<file path="src/rtl/cache_line_filler_pkg.sv">
// Shared line geometry and refill FSM encodings for the direct-mapped cache
// and its memory-side line filler, so both agree on how a line is laid out.
package cache_line_filler_pkg;

    localparam int ZEROS_BITWIDTH       = 2;
    localparam int COLUMN_IX_BITWIDTH   = 3;
    localparam int ADDRESS_BITWIDTH     = 32;
    localparam int WORD_BITWIDTH        = 32;
    localparam int BYTE_ENABLE_BITWIDTH = 4;
    localparam int LINE_WORDS           = 1 << COLUMN_IX_BITWIDTH;
    localparam int COUNTER_BITWIDTH     = COLUMN_IX_BITWIDTH + 1;
    localparam int LINE_OFFSET_BITWIDTH = COLUMN_IX_BITWIDTH + ZEROS_BITWIDTH;

    localparam logic [BYTE_ENABLE_BITWIDTH-1:0] WRITE_ALL_BYTES  = 4'b1111;
    localparam logic [BYTE_ENABLE_BITWIDTH-1:0] WRITE_NO_BYTES   = 4'b0000;

    typedef enum logic [1:0] {
        FILL_IDLE    = 2'd0,
        FILL_REQUEST = 2'd1,
        FILL_BURST   = 2'd2,
        FILL_DONE    = 2'd3
    } fill_state_t;

    // Clears the column index and byte offset bits, giving the line base.
    function automatic logic [ADDRESS_BITWIDTH-1:0] line_base(
        input logic [ADDRESS_BITWIDTH-1:0] address
    );
        logic [ADDRESS_BITWIDTH-1:0] mask;
        mask = {ADDRESS_BITWIDTH{1'b1}} << LINE_OFFSET_BITWIDTH;
        return address & mask;
    endfunction

endpackage

</file>
<file path="src/rtl/cache_line_filler.sv">
// Line refill engine: on a miss it fetches the aligned line from the burst
// memory and streams each accepted word into the cache write port.
module cache_line_filler
    import cache_line_filler_pkg::*;
(
    input  logic                            clk,
    input  logic                            rst_n,
    input  logic                            fill_req,
    input  logic [ADDRESS_BITWIDTH-1:0]     fill_address,
    output logic                            busy,
    output logic                            done,
    output logic [ADDRESS_BITWIDTH-1:0]     mem_address,
    output logic                            mem_read_req,
    input  logic                            mem_read_ack,
    input  logic [WORD_BITWIDTH-1:0]        mem_data,
    input  logic                            mem_data_valid,
    output logic [ADDRESS_BITWIDTH-1:0]     cache_address,
    output logic [WORD_BITWIDTH-1:0]        cache_data_in,
    output logic [BYTE_ENABLE_BITWIDTH-1:0] cache_write_enable
);

    fill_state_t                     state_q, state_d;
    logic [COUNTER_BITWIDTH-1:0]     counter_q, counter_d;
    logic                            busy_q, busy_d;
    logic                            done_q, done_d;
    logic                            mem_read_req_q, mem_read_req_d;
    logic [ADDRESS_BITWIDTH-1:0]     mem_address_q, mem_address_d;
    logic [ADDRESS_BITWIDTH-1:0]     cache_address_q, cache_address_d;
    logic [WORD_BITWIDTH-1:0]        cache_data_q, cache_data_d;
    logic [BYTE_ENABLE_BITWIDTH-1:0] cache_we_q, cache_we_d;

    // mem_address doubles as the latched line base for the whole fill.
    // Next-state and next-output logic; the write strobe defaults low so it
    // is only ever a single-cycle pulse per accepted word.
    always_comb begin
        state_d         = state_q;
        counter_d       = counter_q;
        busy_d          = busy_q;
        done_d          = 1'b0;
        mem_read_req_d  = mem_read_req_q;
        mem_address_d   = mem_address_q;
        cache_address_d = cache_address_q;
        cache_data_d    = cache_data_q;
        cache_we_d      = WRITE_NO_BYTES;

        case (state_q)
            FILL_IDLE: begin
                if (fill_req) begin
                    state_d        = FILL_REQUEST;
                    busy_d         = 1'b1;
                    mem_read_req_d = 1'b1;
                    mem_address_d  = line_base(fill_address);
                end
            end
            FILL_REQUEST: begin
                if (mem_read_ack) begin
                    state_d        = FILL_BURST;
                    mem_read_req_d = 1'b0;
                    counter_d      = '0;
                end
            end
            FILL_BURST: begin
                if (mem_data_valid) begin
                    cache_address_d = mem_address_q
                                    + (ADDRESS_BITWIDTH'(counter_q) << ZEROS_BITWIDTH);
                    cache_data_d    = mem_data;
                    cache_we_d      = WRITE_ALL_BYTES;
                    counter_d       = counter_q + COUNTER_BITWIDTH'(1);
                    if (counter_q == COUNTER_BITWIDTH'(LINE_WORDS - 1)) begin
                        state_d = FILL_DONE;
                        done_d  = 1'b1;
                    end
                end
            end
            FILL_DONE: begin
                state_d = FILL_IDLE;
                busy_d  = 1'b0;
            end
            default: begin
                state_d = FILL_IDLE;
            end
        endcase
    end

    // State and registered outputs; reset abandons any fill in progress.
    always_ff @(posedge clk or negedge rst_n) begin
        if (!rst_n) begin
            state_q         <= FILL_IDLE;
            counter_q       <= '0;
            busy_q          <= 1'b0;
            done_q          <= 1'b0;
            mem_read_req_q  <= 1'b0;
            mem_address_q   <= '0;
            cache_address_q <= '0;
            cache_data_q    <= '0;
            cache_we_q      <= WRITE_NO_BYTES;
        end else begin
            state_q         <= state_d;
            counter_q       <= counter_d;
            busy_q          <= busy_d;
            done_q          <= done_d;
            mem_read_req_q  <= mem_read_req_d;
            mem_address_q   <= mem_address_d;
            cache_address_q <= cache_address_d;
            cache_data_q    <= cache_data_d;
            cache_we_q      <= cache_we_d;
        end
    end

    assign busy               = busy_q;
    assign done               = done_q;
    assign mem_read_req       = mem_read_req_q;
    assign mem_address        = mem_address_q;
    assign cache_address      = cache_address_q;
    assign cache_data_in      = cache_data_q;
    assign cache_write_enable = cache_we_q;

endmodule

</file>
<file path="config.mk">
export PLATFORM = asap7
export DESIGN_NAME = cache_line_filler
export DESIGN_NICKNAME = d
export VERILOG_FILES = /design/src/rtl/cache_line_filler_pkg.sv /design/src/rtl/cache_line_filler.sv
export SDC_FILE = /design/constraint.sdc
export NUM_CORES = 1
export LEC_CHECK = 0
export ABC_AREA = 1
export BUFFER_PORTS_ARGS = -buffer_cell BUFx2_ASAP7_75t_R
export CAP_MARGIN = 20
export CORE_AREA = 1.5 1.5 14.4 14.6
export CORNER = WC
export CTS_BUF_LIST = BUFx16f_ASAP7_75t_R
export DETAILED_ROUTE_END_ITERATION = 8
export DIE_AREA = 0 0 15.9 16.1
export GPL_ROUTABILITY_DRIVEN = 1
export HOLD_SLACK_MARGIN = 15.0
export PLACE_DENSITY = 0.88
export SLEW_MARGIN = 25
export SYNTH_ARGS = -nofsm -noshare
export SYNTH_HDL_FRONTEND = slang
export SYNTH_SLANG_ARGS = --single-unit
</file>
<file path="constraint.sdc">
# times in ps, capacitances in fF
create_clock -name clk -period 330 [get_ports clk]
set_input_delay 66 -clock clk [delete_from_list [all_inputs] [get_ports clk]]
set_output_delay 66 -clock clk [all_outputs]
set_load 1 [all_outputs]
</file>
==> impl_results.md, run 1 <==
- DR vias: 6646
- Synth-to-Final Area Change: 47.1%
- DR vias/cell: 6.25
- Starting density of the core: 46.6%
- Area leader, netlist: DFFASRHQNx1
- Slowest CP cell: DFFASRHQNx1
- Violated checks: negative setup slack
- Power Density: 15900 nW/µm²
- Status: finished, violations left
- Sequential area share after synthesis: 48.4%
- Final worst hold slack: 28.3 ps
- Clock Skews: 6.14 ps
- Share of cells above drive strength 1: 42.9%
- Worst vdd rail ir drop: 0.00483 V
- # rows: 48
- Gate Count Post-Synth: 570
- Primary FF master, synth: DFFASRHQNx1
- Number of CTS-inserted buffers: 9
- Placed insts: 974
- Non-Filler Instances: 1063
- Die Wd: 15.9 µm
- Gpl congestion: 0.576
- Slowest stage delay, CP: 104 ps
- M3 wire length: 1110 µm
- Fillers: 644
- Fin crit period: 377 ps
- Root Buffer: BUFx16f
- Antenna viol nets, final: 0
- Seq cells post-synth: 99
- Setup TNS Final: -1382 ps
- Die Ht: 16.1 µm
- Final worst path period share: 114%
- Layout Nets: 1031
- Register Area: 37.5 µm²
- DRT M2 WL: 684 µm
- GR Overflow Total: 0
- Max clock buf depth: 2
- Crit start category: flip-flop
- Unrepaired setup endpoints after global routing: true
- Worst-Margin Slew: 130 ps
- Warning count from the yosys run: 1
- Max FO, Critical Path: 5
- Top post-synthesis cells by area: DFFASRHQNx1 48%, AO21x1 9.0%, NOR2x1 8.2%
- Drt first-iter violations: 125
- Ant diodes: 0
- CP cell instances: NOR2x2, NAND2x2, BUFx3, NOR3x1, XOR2x2, AO21x1
- Finished Cell Area: 114 µm²
- Drt pass-1 iters: 4
- Global-route wire length before repair: 3120 µm
- Crit. End Element: flip-flop
- Highest Clock Rate: 2.65 GHz
- WS Path Type: flip-flop to flip-flop
- HPWL Detailed: 1490 µm
- IO Count: 172
- Critical Path AT: 411 ps
- Placeable Area: 167 µm²
- Syn_area_per_cell: 0.136 µm²
- DIE AREA: 256 µm²
- Final setup fails: 97
- Most instantiated cells after synthesis: 105 x INVx1, 99 x DFFASRHQNx1, 80 x AO21x1, 73 x NOR2x1, 46 x NAND2x1
- Yosys top cell area share: 48.4%
- Worst-Skew Late Latency: 68 ps
- Unique masters post-synth: 31
- Routed len/inst: 2.13 µm
- CTS clk-pin slew, worst paths: 19 ps
- Max-cap violations: 0
- Synth Cell Area: 77.6 µm²
- M4 wire length: 302 µm
- Vias in the first global route: 6010
- Final-report hold violation count: 0
- Total GRT Usage: 9.64%
- Number of H-tree levels: 3
- Worst setup margin: -46.9 ps
- Footprint of the multi-input gates: 33.6 µm²
- CP Data Required Time: 364 ps
- Slew Viols, Final: 0
- Pin count of the biggest net entering global routing: 34
- Post-synth ARST share: 100%
- WL final: 2260 µm
- Buffers on Ports: 159
- Most frequent cell after synthesis: INVx1
- Clk sinks: 99
- # DRC: 0
- TritonCTS clock tree: built
- Leak Pwr: 1210 nW
- Slew HR: 59.4%
- Worst hold path type: input pin to flip-flop
- Post-placement cell area: 100 µm²
## layout make-up
class	count	area share, %
tap	96	2.45
clock buffer	9	2.53
inverter	109	4.60
timing repair buffer	310	23.1
clock inverter	7	0.907
multi-input combinational	327	29.4
sequential	99	32.9
tie	106	4.06
## per-layer routing
metal	global-route usage (%)	up-vias	part of all wire, %
M1	-	2409	-
M2	20.3	3463	30
M3	19.7	629	49
M4	3.04	145	13
M5	4.10	0	7.0
M6	0	0	0
M7	0	-	0
## flip-flops by register name, summed over array words and instances (netlist names)
signal,count
done,1
cache_write_enable,1
mem_read_req,1
counter_q,4
busy,1
cache_address,30
state_q,2
mem_address,27
cache_data_in,32
## repair_timing
| item | in CTS | in global routing |
|---|---|---|
| hold buffers | 1 | 0 |
| hold endpoints to repair | 16 | 0 |
| setup endpoints to repair | 114 | 89 |
| pin swaps | 18 | 18 |
| setup buffers | 37 | 29 |
| cloned | 3 | 6 |
| gates resized for setup | 81 | 64 |
## power by group
part | internal, W | leakage [nW] | switching [W]
clock network | 0.000155 | 73.4 | 0.000116
registers | 0.000463 | 228 | 0.0000835
logic | 0.000534 | 912 | 0.000457
total | 0.00115 | 1210 | 0.000657
## critical path: cells and delay by family (launching register included)
family | cells | cell delay (ps)
flops | 1 | 104
compound gates | 1 | 27
buf+inv | 1 | 40
xor+xnor | 1 | 57
simple gates | 3 | 114
## cells by family after synthesis
group / synth area share [%]
AOI/OAI and AO/OA: 14.0
buffers and inverters: 9.79
and+or+nand+nor: 24.6
other: 0.113
xor gates and xnor gates: 3.14
DFF: 48.4
## per-stage QoR
step	setup WS (ps)	total power, W	utilization, %
after floorplan	-44.5	0.00103	-
after global placement	-34.8	0.00131	60.3
after detailed placement	-39.8	0.00132	60.3
after CTS	-38.0	0.00169	65.6
after global routing	-56.3	0.00187	68.5
final	-46.9	0.00181	68.5
## path summary, 6_finish.rpt
path,from,slack [ps],to,cells past startpoint
max,mem_address[5]$_DFFE_PN0P_,-47,cache_address[13]$_DFFE_PN0P_,6
min,fill_address[21],28,mem_address[21]$_DFFE_PN0P_,2
max reg2reg,mem_address[5]$_DFFE_PN0P_,-47,cache_address[13]$_DFFE_PN0P_,6
min reg2reg,cache_address[17]$_DFFE_PN0P_,85,cache_address[17]$_DFFE_PN0P_,1
max in group asynchronous,rst_n,177,cache_data_in[7]$_DFFE_PN0P_,3
min in group asynchronous,rst_n,33,cache_address[3]$_DFFE_PN0P_,2
## cell usage in the layout, fill, tap and decap left out, drive strengths merged
master | synthesis | final
AOI21 | 11 | 11
INV | 109 | 114
XOR2 | 14 | 14
AOI211 | 1 | 1
DFFASRHQN | 99 | 99
CKINVDC | 0 | 2
XNOR2 | 1 | 1
OR3 | 1 | 1
AND3 | 37 | 37
NOR2 | 79 | 79
AND2 | 20 | 20
AO21 | 81 | 81
OAI22 | 4 | 4
OA21 | 3 | 3
AO31 | 1 | 1
TIELO | 1 | 7
OR2 | 1 | 1
NAND3 | 7 | 7
NAND2 | 50 | 51
NOR3 | 5 | 5
TIEHI | 1 | 99
BUF | 34 | 319
OAI21 | 10 | 10
Note: power is estimated with default switching activity, not from simulation.
==> run 2, diff against run 1 <==
--- a/config.mk
+++ b/config.mk
@@ -8,14 +8,14 @@
 export ABC_AREA = 1
 export BUFFER_PORTS_ARGS = -buffer_cell BUFx2_ASAP7_75t_R
 export CAP_MARGIN = 20
-export CORE_AREA = 1.5 1.5 14.4 14.6
+export CORE_AREA = 1.5 1.5 16.5 16.7
 export CORNER = WC
 export CTS_BUF_LIST = BUFx16f_ASAP7_75t_R
 export DETAILED_ROUTE_END_ITERATION = 8
-export DIE_AREA = 0 0 15.9 16.1
+export DIE_AREA = 0 0 18 18.2
 export GPL_ROUTABILITY_DRIVEN = 1
 export HOLD_SLACK_MARGIN = 15.0
-export PLACE_DENSITY = 0.88
+export PLACE_DENSITY = 0.71
 export SLEW_MARGIN = 25
 export SYNTH_ARGS = -nofsm -noshare
 export SYNTH_HDL_FRONTEND = slang
==> impl_results.md, run 2 (synthesis results as in run 1) <==
- Total GRT Usage: 7.16%
- Share of cells above drive strength 1: 41.7%
- Violated checks: negative setup slack
- Layout Nets: 1011
- Comb power frac: 53.1%
- Worst-Margin Slew: 107 ps
- Crit. End Element: flip-flop
- Reg power frac: 31.0%
- Worst setup margin: -44.4 ps
- Drt first-iter violations: 88
- Clk sinks: 99
- Most frequent cells in the layout: 205 x BUFx2, 99 x DFFASRHQNx1, 99 x TIEHIx1
- Drt pass-1 iters: 3
- # rows: 55
- Worst-Skew Late Latency: 69 ps
- DR vias: 6074
- Die Wd: 18 µm
- Worst hold path type: input pin to flip-flop
- Root Buffer: BUFx16f
- Vias in the first global route: 5541
- Worst setup path start: mem_address[8]$_DFFE_PN0P_
- Internal power: 0.00112 W
- Die Ht: 18.2 µm
- HPWL Detailed: 1530 µm
- Final setup fails: 77
- TritonCTS clock tree: built
- Power Density: 15400 nW/µm²
- Max FO, Critical Path: 5
- Clock power share: 15.9%
- Critical Path AT: 407 ps
- Gpl congestion: 0.554
- Placeable Area: 222 µm²
- Fin crit period: 374 ps
- Leak Pwr: 1170 nW
- Post-placement cell area: 101 µm²
- DIE AREA: 328 µm²
- Slew HR: 66.4%
- R2r endpoint: cache_address[28]$_DFFE_PN0P_
- Register-to-register setup slack: -44 ps
- DR vias/cell: 5.75
- Max clock buf depth: 2
- Worst vdd rail ir drop: 0.00466 V
- Max-cap violations: 0
- Buffers on Ports: 159
- Pin count of the biggest net entering global routing: 35
- Global-route wire length before repair: 2930 µm
- # DRC: 0
- Max reg flops: 32
- Power Total: 0.00174 W
- Worst Reg-to-Reg Cells: 6
- Unrepaired setup endpoints after global routing: true
- Sw frac: 35.8%
- Antenna viol nets, final: 0
- Final-report hold violation count: 0
- CP Data Required Time: 363 ps
- Commonest non-fill, non-tap cell in the layout: BUFx2
- Final worst hold slack: 27.5 ps
- Slew Viols, Final: 0
- Finished Cell Area: 113 µm²
- GR Overflow Total: 0
- CTS clk-pin slew, worst paths: 19 ps
- Clock Skews: 6.80 ps
- Sw Pwr: 0.000624 W
- Reg-to-Reg Start: mem_address[8]$_DFFE_PN0P_
- Final worst path period share: 113%
- WS Path Type: flip-flop to flip-flop
- Ant diodes: 0
- IO Count: 172
- Crit start category: flip-flop
- Synth-to-Final Area Change: 45.6%
- Status: finished, violations left
- Starting density of the core: 34.9%
- CP Capture Point: cache_address[28]$_DFFE_PN0P_
- Highest Clock Rate: 2.67 GHz
- Number of CTS-inserted buffers: 9
- Routed len/inst: 1.88 µm
- Number of H-tree levels: 3
- WL final: 1990 µm
## run 2: cell types whose count changed in the layout (fill, tap and decap cells not counted), sizes merged
cell / previous run / this run
BUF: 319 / 297
INV: 114 / 115
CKINVDC: 2 / 3
## run 2: power by group through the flow
stage,sequential [W],clock (W),combinational (W)
after detailed placement,0.000552,0,0.000767
after global placement,0.000549,0,0.000762
final,0.000540,0.000277,0.000924
after CTS,0.000544,0.000281,0.000870
after floorplan,0.000553,0,0.000475
after global routing,0.000548,0.000289,0.000975
## run 2: worst min path at each step
stage	from	endpoint	slack, ps	cells past startpoint
after floorplan	rst_n	busy$_DFFE_PN0P_	38	0
after global placement	cache_address[8]$_DFFE_PN0P_	cache_address[8]$_DFFE_PN0P_	83	1
after detailed placement	cache_address[8]$_DFFE_PN0P_	cache_address[8]$_DFFE_PN0P_	83	1
after CTS	rst_n	mem_address[15]$_DFFE_PN0P_	15	1
after global routing	fill_address[16]	mem_address[16]$_DFFE_PN0P_	24	2
final	fill_address[22]	mem_address[22]$_DFFE_PN0P_	28	2
## run 2: area by class of cell
| cell class | count | area (µm²) |
|---|---|---|
| tie | 106 | 4.64 |
| clock buffer | 9 | 2.89 |
| sequential | 99 | 37.5 |
| tap | 110 | 3.21 |
| timing repair buffer | 288 | 24.5 |
| inverter | 109 | 5.35 |
| multi-input combinational | 327 | 33.4 |
| timing repair inverter | 2 | 0.175 |
| fill | 1147 | 109 |
| clock inverter | 7 | 1.30 |
## run 2: worst max-delay path: stages (launching register included)
cell and delay, ps:
DFFASRHQNx1 110, NOR2x1 46, NAND2x1 40, NOR2x2 40, NAND3x2 34, XOR2x2 47, OAI21x1 18
## run 2: layer usage
| layer | wire length [µm] | vias to the layer above | track usage [%] |
|---|---|---|---|
| M7 | 0 | - | 0 |
| M6 | 0 | 0 | 0 |
| M5 | 141 | 0 | 3.22 |
| M4 | 185 | 127 | 2.69 |
| M3 | 914 | 349 | 13.5 |
| M2 | 747 | 3228 | 15.8 |
| M1 | - | 2370 | - |
## run 2: timing repair
action | CTS | global route
hold endpoints to repair | 0 | 1
gates resized for setup | 90 | 53
endpoints found under the setup margin | 122 | 108
setup buffers | 28 | 24
gates cloned | 0 | 6
pin swaps | 24 | 32
hold buffers | 0 | 1
## run 2: metrics by stage
step | setup slack [ps] | utilization (%) | std cells | TNS, ps
final | -44.4 | 50.9 | 1057 | -1316
after global routing | -53.4 | 50.9 | 1057 | -2180
after CTS | -43.0 | 49.2 | 1033 | -1721
after detailed placement | -41.7 | 45.4 | 989 | -1841
after global placement | -36.8 | 45.4 | 989 | -1456
after floorplan | -44.5 | - | 674 | -1097
==> run 3, diff against run 2 <==
--- a/config.mk
+++ b/config.mk
@@ -14,7 +14,9 @@
 export DETAILED_ROUTE_END_ITERATION = 8
 export DIE_AREA = 0 0 18 18.2
 export GPL_ROUTABILITY_DRIVEN = 1
+export GPL_TIMING_DRIVEN = 0
 export HOLD_SLACK_MARGIN = 15.0
+export MAX_ROUTING_LAYER = M5
 export PLACE_DENSITY = 0.71
 export SLEW_MARGIN = 25
 export SYNTH_ARGS = -nofsm -noshare
==> impl_results.md, run 3 (synthesis results as in run 1) <==
- Critical Path AT: 408 ps
- Highest Clock Rate: 2.65 GHz
- Buffers on Ports: 159
- DIE AREA: 328 µm²
- CTS clk-pin slew, worst paths: 19 ps
- Final setup fails: 72
- Layout Nets: 1023
- Final worst hold slack: 17.9 ps
- HPWL Detailed: 1530 µm
- Ant diodes: 0
- DRT M2 WL: 749 µm
- Clock Skews: 6.96 ps
- Unrepaired setup endpoints after global routing: true
- Routed len/inst: 1.90 µm
- Finished Cell Area: 115 µm²
- Util after Layout: 51.9%
- # rows: 55
- DR vias: 6181
- CP cell instances: NOR2x1, NAND2x2, NOR2x2, NAND3x2, XOR2x2, OAI21x1
- GR Overflow Total: 0
- M4 wire length: 193 µm
- Clock power share: 15.8%
- Total GRT Usage: 9.33%
- Max FO, Critical Path: 5
- Global-route wire length before repair: 2940 µm
- Pre-CTS setup slack: -80.1 ps
- Leak Pwr: 1280 nW
- Share of cells above drive strength 1: 42.5%
- Sw Pwr: 0.000627 W
- Max clock buf depth: 2
- WS Path Type: flip-flop to flip-flop
- Worst hold path type: input pin to async pin
- Crit. End Element: flip-flop
- Status: finished, violations left
- Non-Filler Instances: 1069
- Slowest CP cell: DFFASRHQNx1
- Crit start category: flip-flop
- Slowest stage delay, CP: 100 ps
- Violated checks: negative setup slack
- Reg power frac: 31.1%
- Sw frac: 35.7%
- Number of CTS-inserted buffers: 9
- Vias in the first global route: 5474
- Placed insts: 945
- Gpl congestion: 0.590
- Internal power: 0.00113 W
- Commonest non-fill, non-tap cell in the layout: BUFx2
- # DRC: 0
- M3 wire length: 945 µm
- Max-cap violations: 0
- Worst setup margin: -47.6 ps
- Pin count of the biggest net entering global routing: 41
- Most frequent cells in the layout: 218 x BUFx2, 99 x DFFASRHQNx1, 99 x TIEHIx1
- Number of H-tree levels: 3
- Drt first-iter violations: 115
- TritonCTS clock tree: built
- Post-placement cell area: 98.1 µm²
- Clk sinks: 99
- Die Ht: 18.2 µm
- Synth-to-Final Area Change: 48.7%
- Die Wd: 18 µm
- Slew HR: 70.5%
- Antenna viol nets, final: 0
- Placeable Area: 222 µm²
- Worst vdd rail ir drop: 0.00432 V
- Final-report hold violation count: 0
- CP Data Required Time: 361 ps
- Starting density of the core: 34.9%
- DR vias/cell: 5.78
- Fin crit period: 378 ps
- Worst-Margin Slew: 94.4 ps
- Slew Viols, Final: 0
- WL final: 2030 µm
- Power Density: 15200 nW/µm²
- Root Buffer: BUFx16f
- Worst-Skew Late Latency: 68 ps
- Drt pass-1 iters: 2
- Comb power frac: 53.1%
- Max reg flops: 32
- Final worst path period share: 114%
- IO Count: 172
-- run 3: cell types whose count changed in the layout (fill, tap and decap cells not counted), sizes merged --
cell,change
BUF,+15
CKINVDC,-1
INV,-1
NAND2,-1
-- run 3: worst paths after layout --
path | from | endpoint | slack (ps) | depth (start not counted)
worst max-delay path | mem_address[7]$_DFFE_PN0P_ | cache_address[28]$_DFFE_PN0P_ | -48 | 6
worst min-delay path | rst_n | mem_address[12]$_DFFE_PN0P_ | 18 | 2
worst max register to register | mem_address[7]$_DFFE_PN0P_ | cache_address[28]$_DFFE_PN0P_ | -48 | 6
worst min register to register | cache_address[8]$_DFFE_PN0P_ | cache_address[8]$_DFFE_PN0P_ | 83 | 1
max in group asynchronous | rst_n | cache_data_in[16]$_DFFE_PN0P_ | 211 | 3
min in group clk | fill_address[18] | mem_address[18]$_DFFE_PN0P_ | 28 | 2
-- run 3: metal layers --
metal | part of all wire (%) | vias up | global-route usage [%]
M2 | 37 | 3292 | 15.6
M4 | 9.5 | 128 | 2.73
M5 | 7.1 | 0 | 3.27
M6 | 0 | 0 | -
M1 | - | 2392 | -
M3 | 46 | 369 | 13.7
M7 | 0 | - | -
-- run 3: metrics by stage --
stage,TNS (ps),total power (W)
3_5_place_dp,-3553,0.00127
5_1_grt,-1849,0.00183
3_3_place_gp,-7276,0.00126
4_1_cts,-852,0.00167
6_report,-1202,0.00176
2_1_floorplan,-1097,0.00103
-- run 3: cell type report --
type	count	area, µm²
fillers	1154	107
flip-flops and latches	99	37.5
multi-input cells	326	33.3
repair buffers	269	22.5
inverters	109	5.23
plain buffers	34	4.99
tie cells	106	4.64
well taps	110	3.21
clock buffers	9	2.89
clock inverters	7	1.09
-- run 3: power by group through the flow --
stage,registers (W),logic [W],clock network (W)
2_1_floorplan,0.000553,0.000475,0
3_3_place_gp,0.000572,0.000687,0
3_5_place_dp,0.000573,0.000694,0
4_1_cts,0.000545,0.000842,0.000280
5_1_grt,0.000553,0.000984,0.000288
6_report,0.000546,0.000933,0.000277
-- run 3: timing repair --
item                                   CTS  global route
hold buffers                             1             0
setup buffers                           63            34
pin swaps                               40            44
gates resized for setup                 82            84
setup endpoints to repair              105           110
endpoints found under the hold margin   23             0
cloned                                   2             8
-- run 3: critical path, delay by kind of cell (launching register included) --
kind,cells,cell delay [ps]
flops,1,100
xor+xnor,1,48
simple gates,4,173
compound gates,1,17
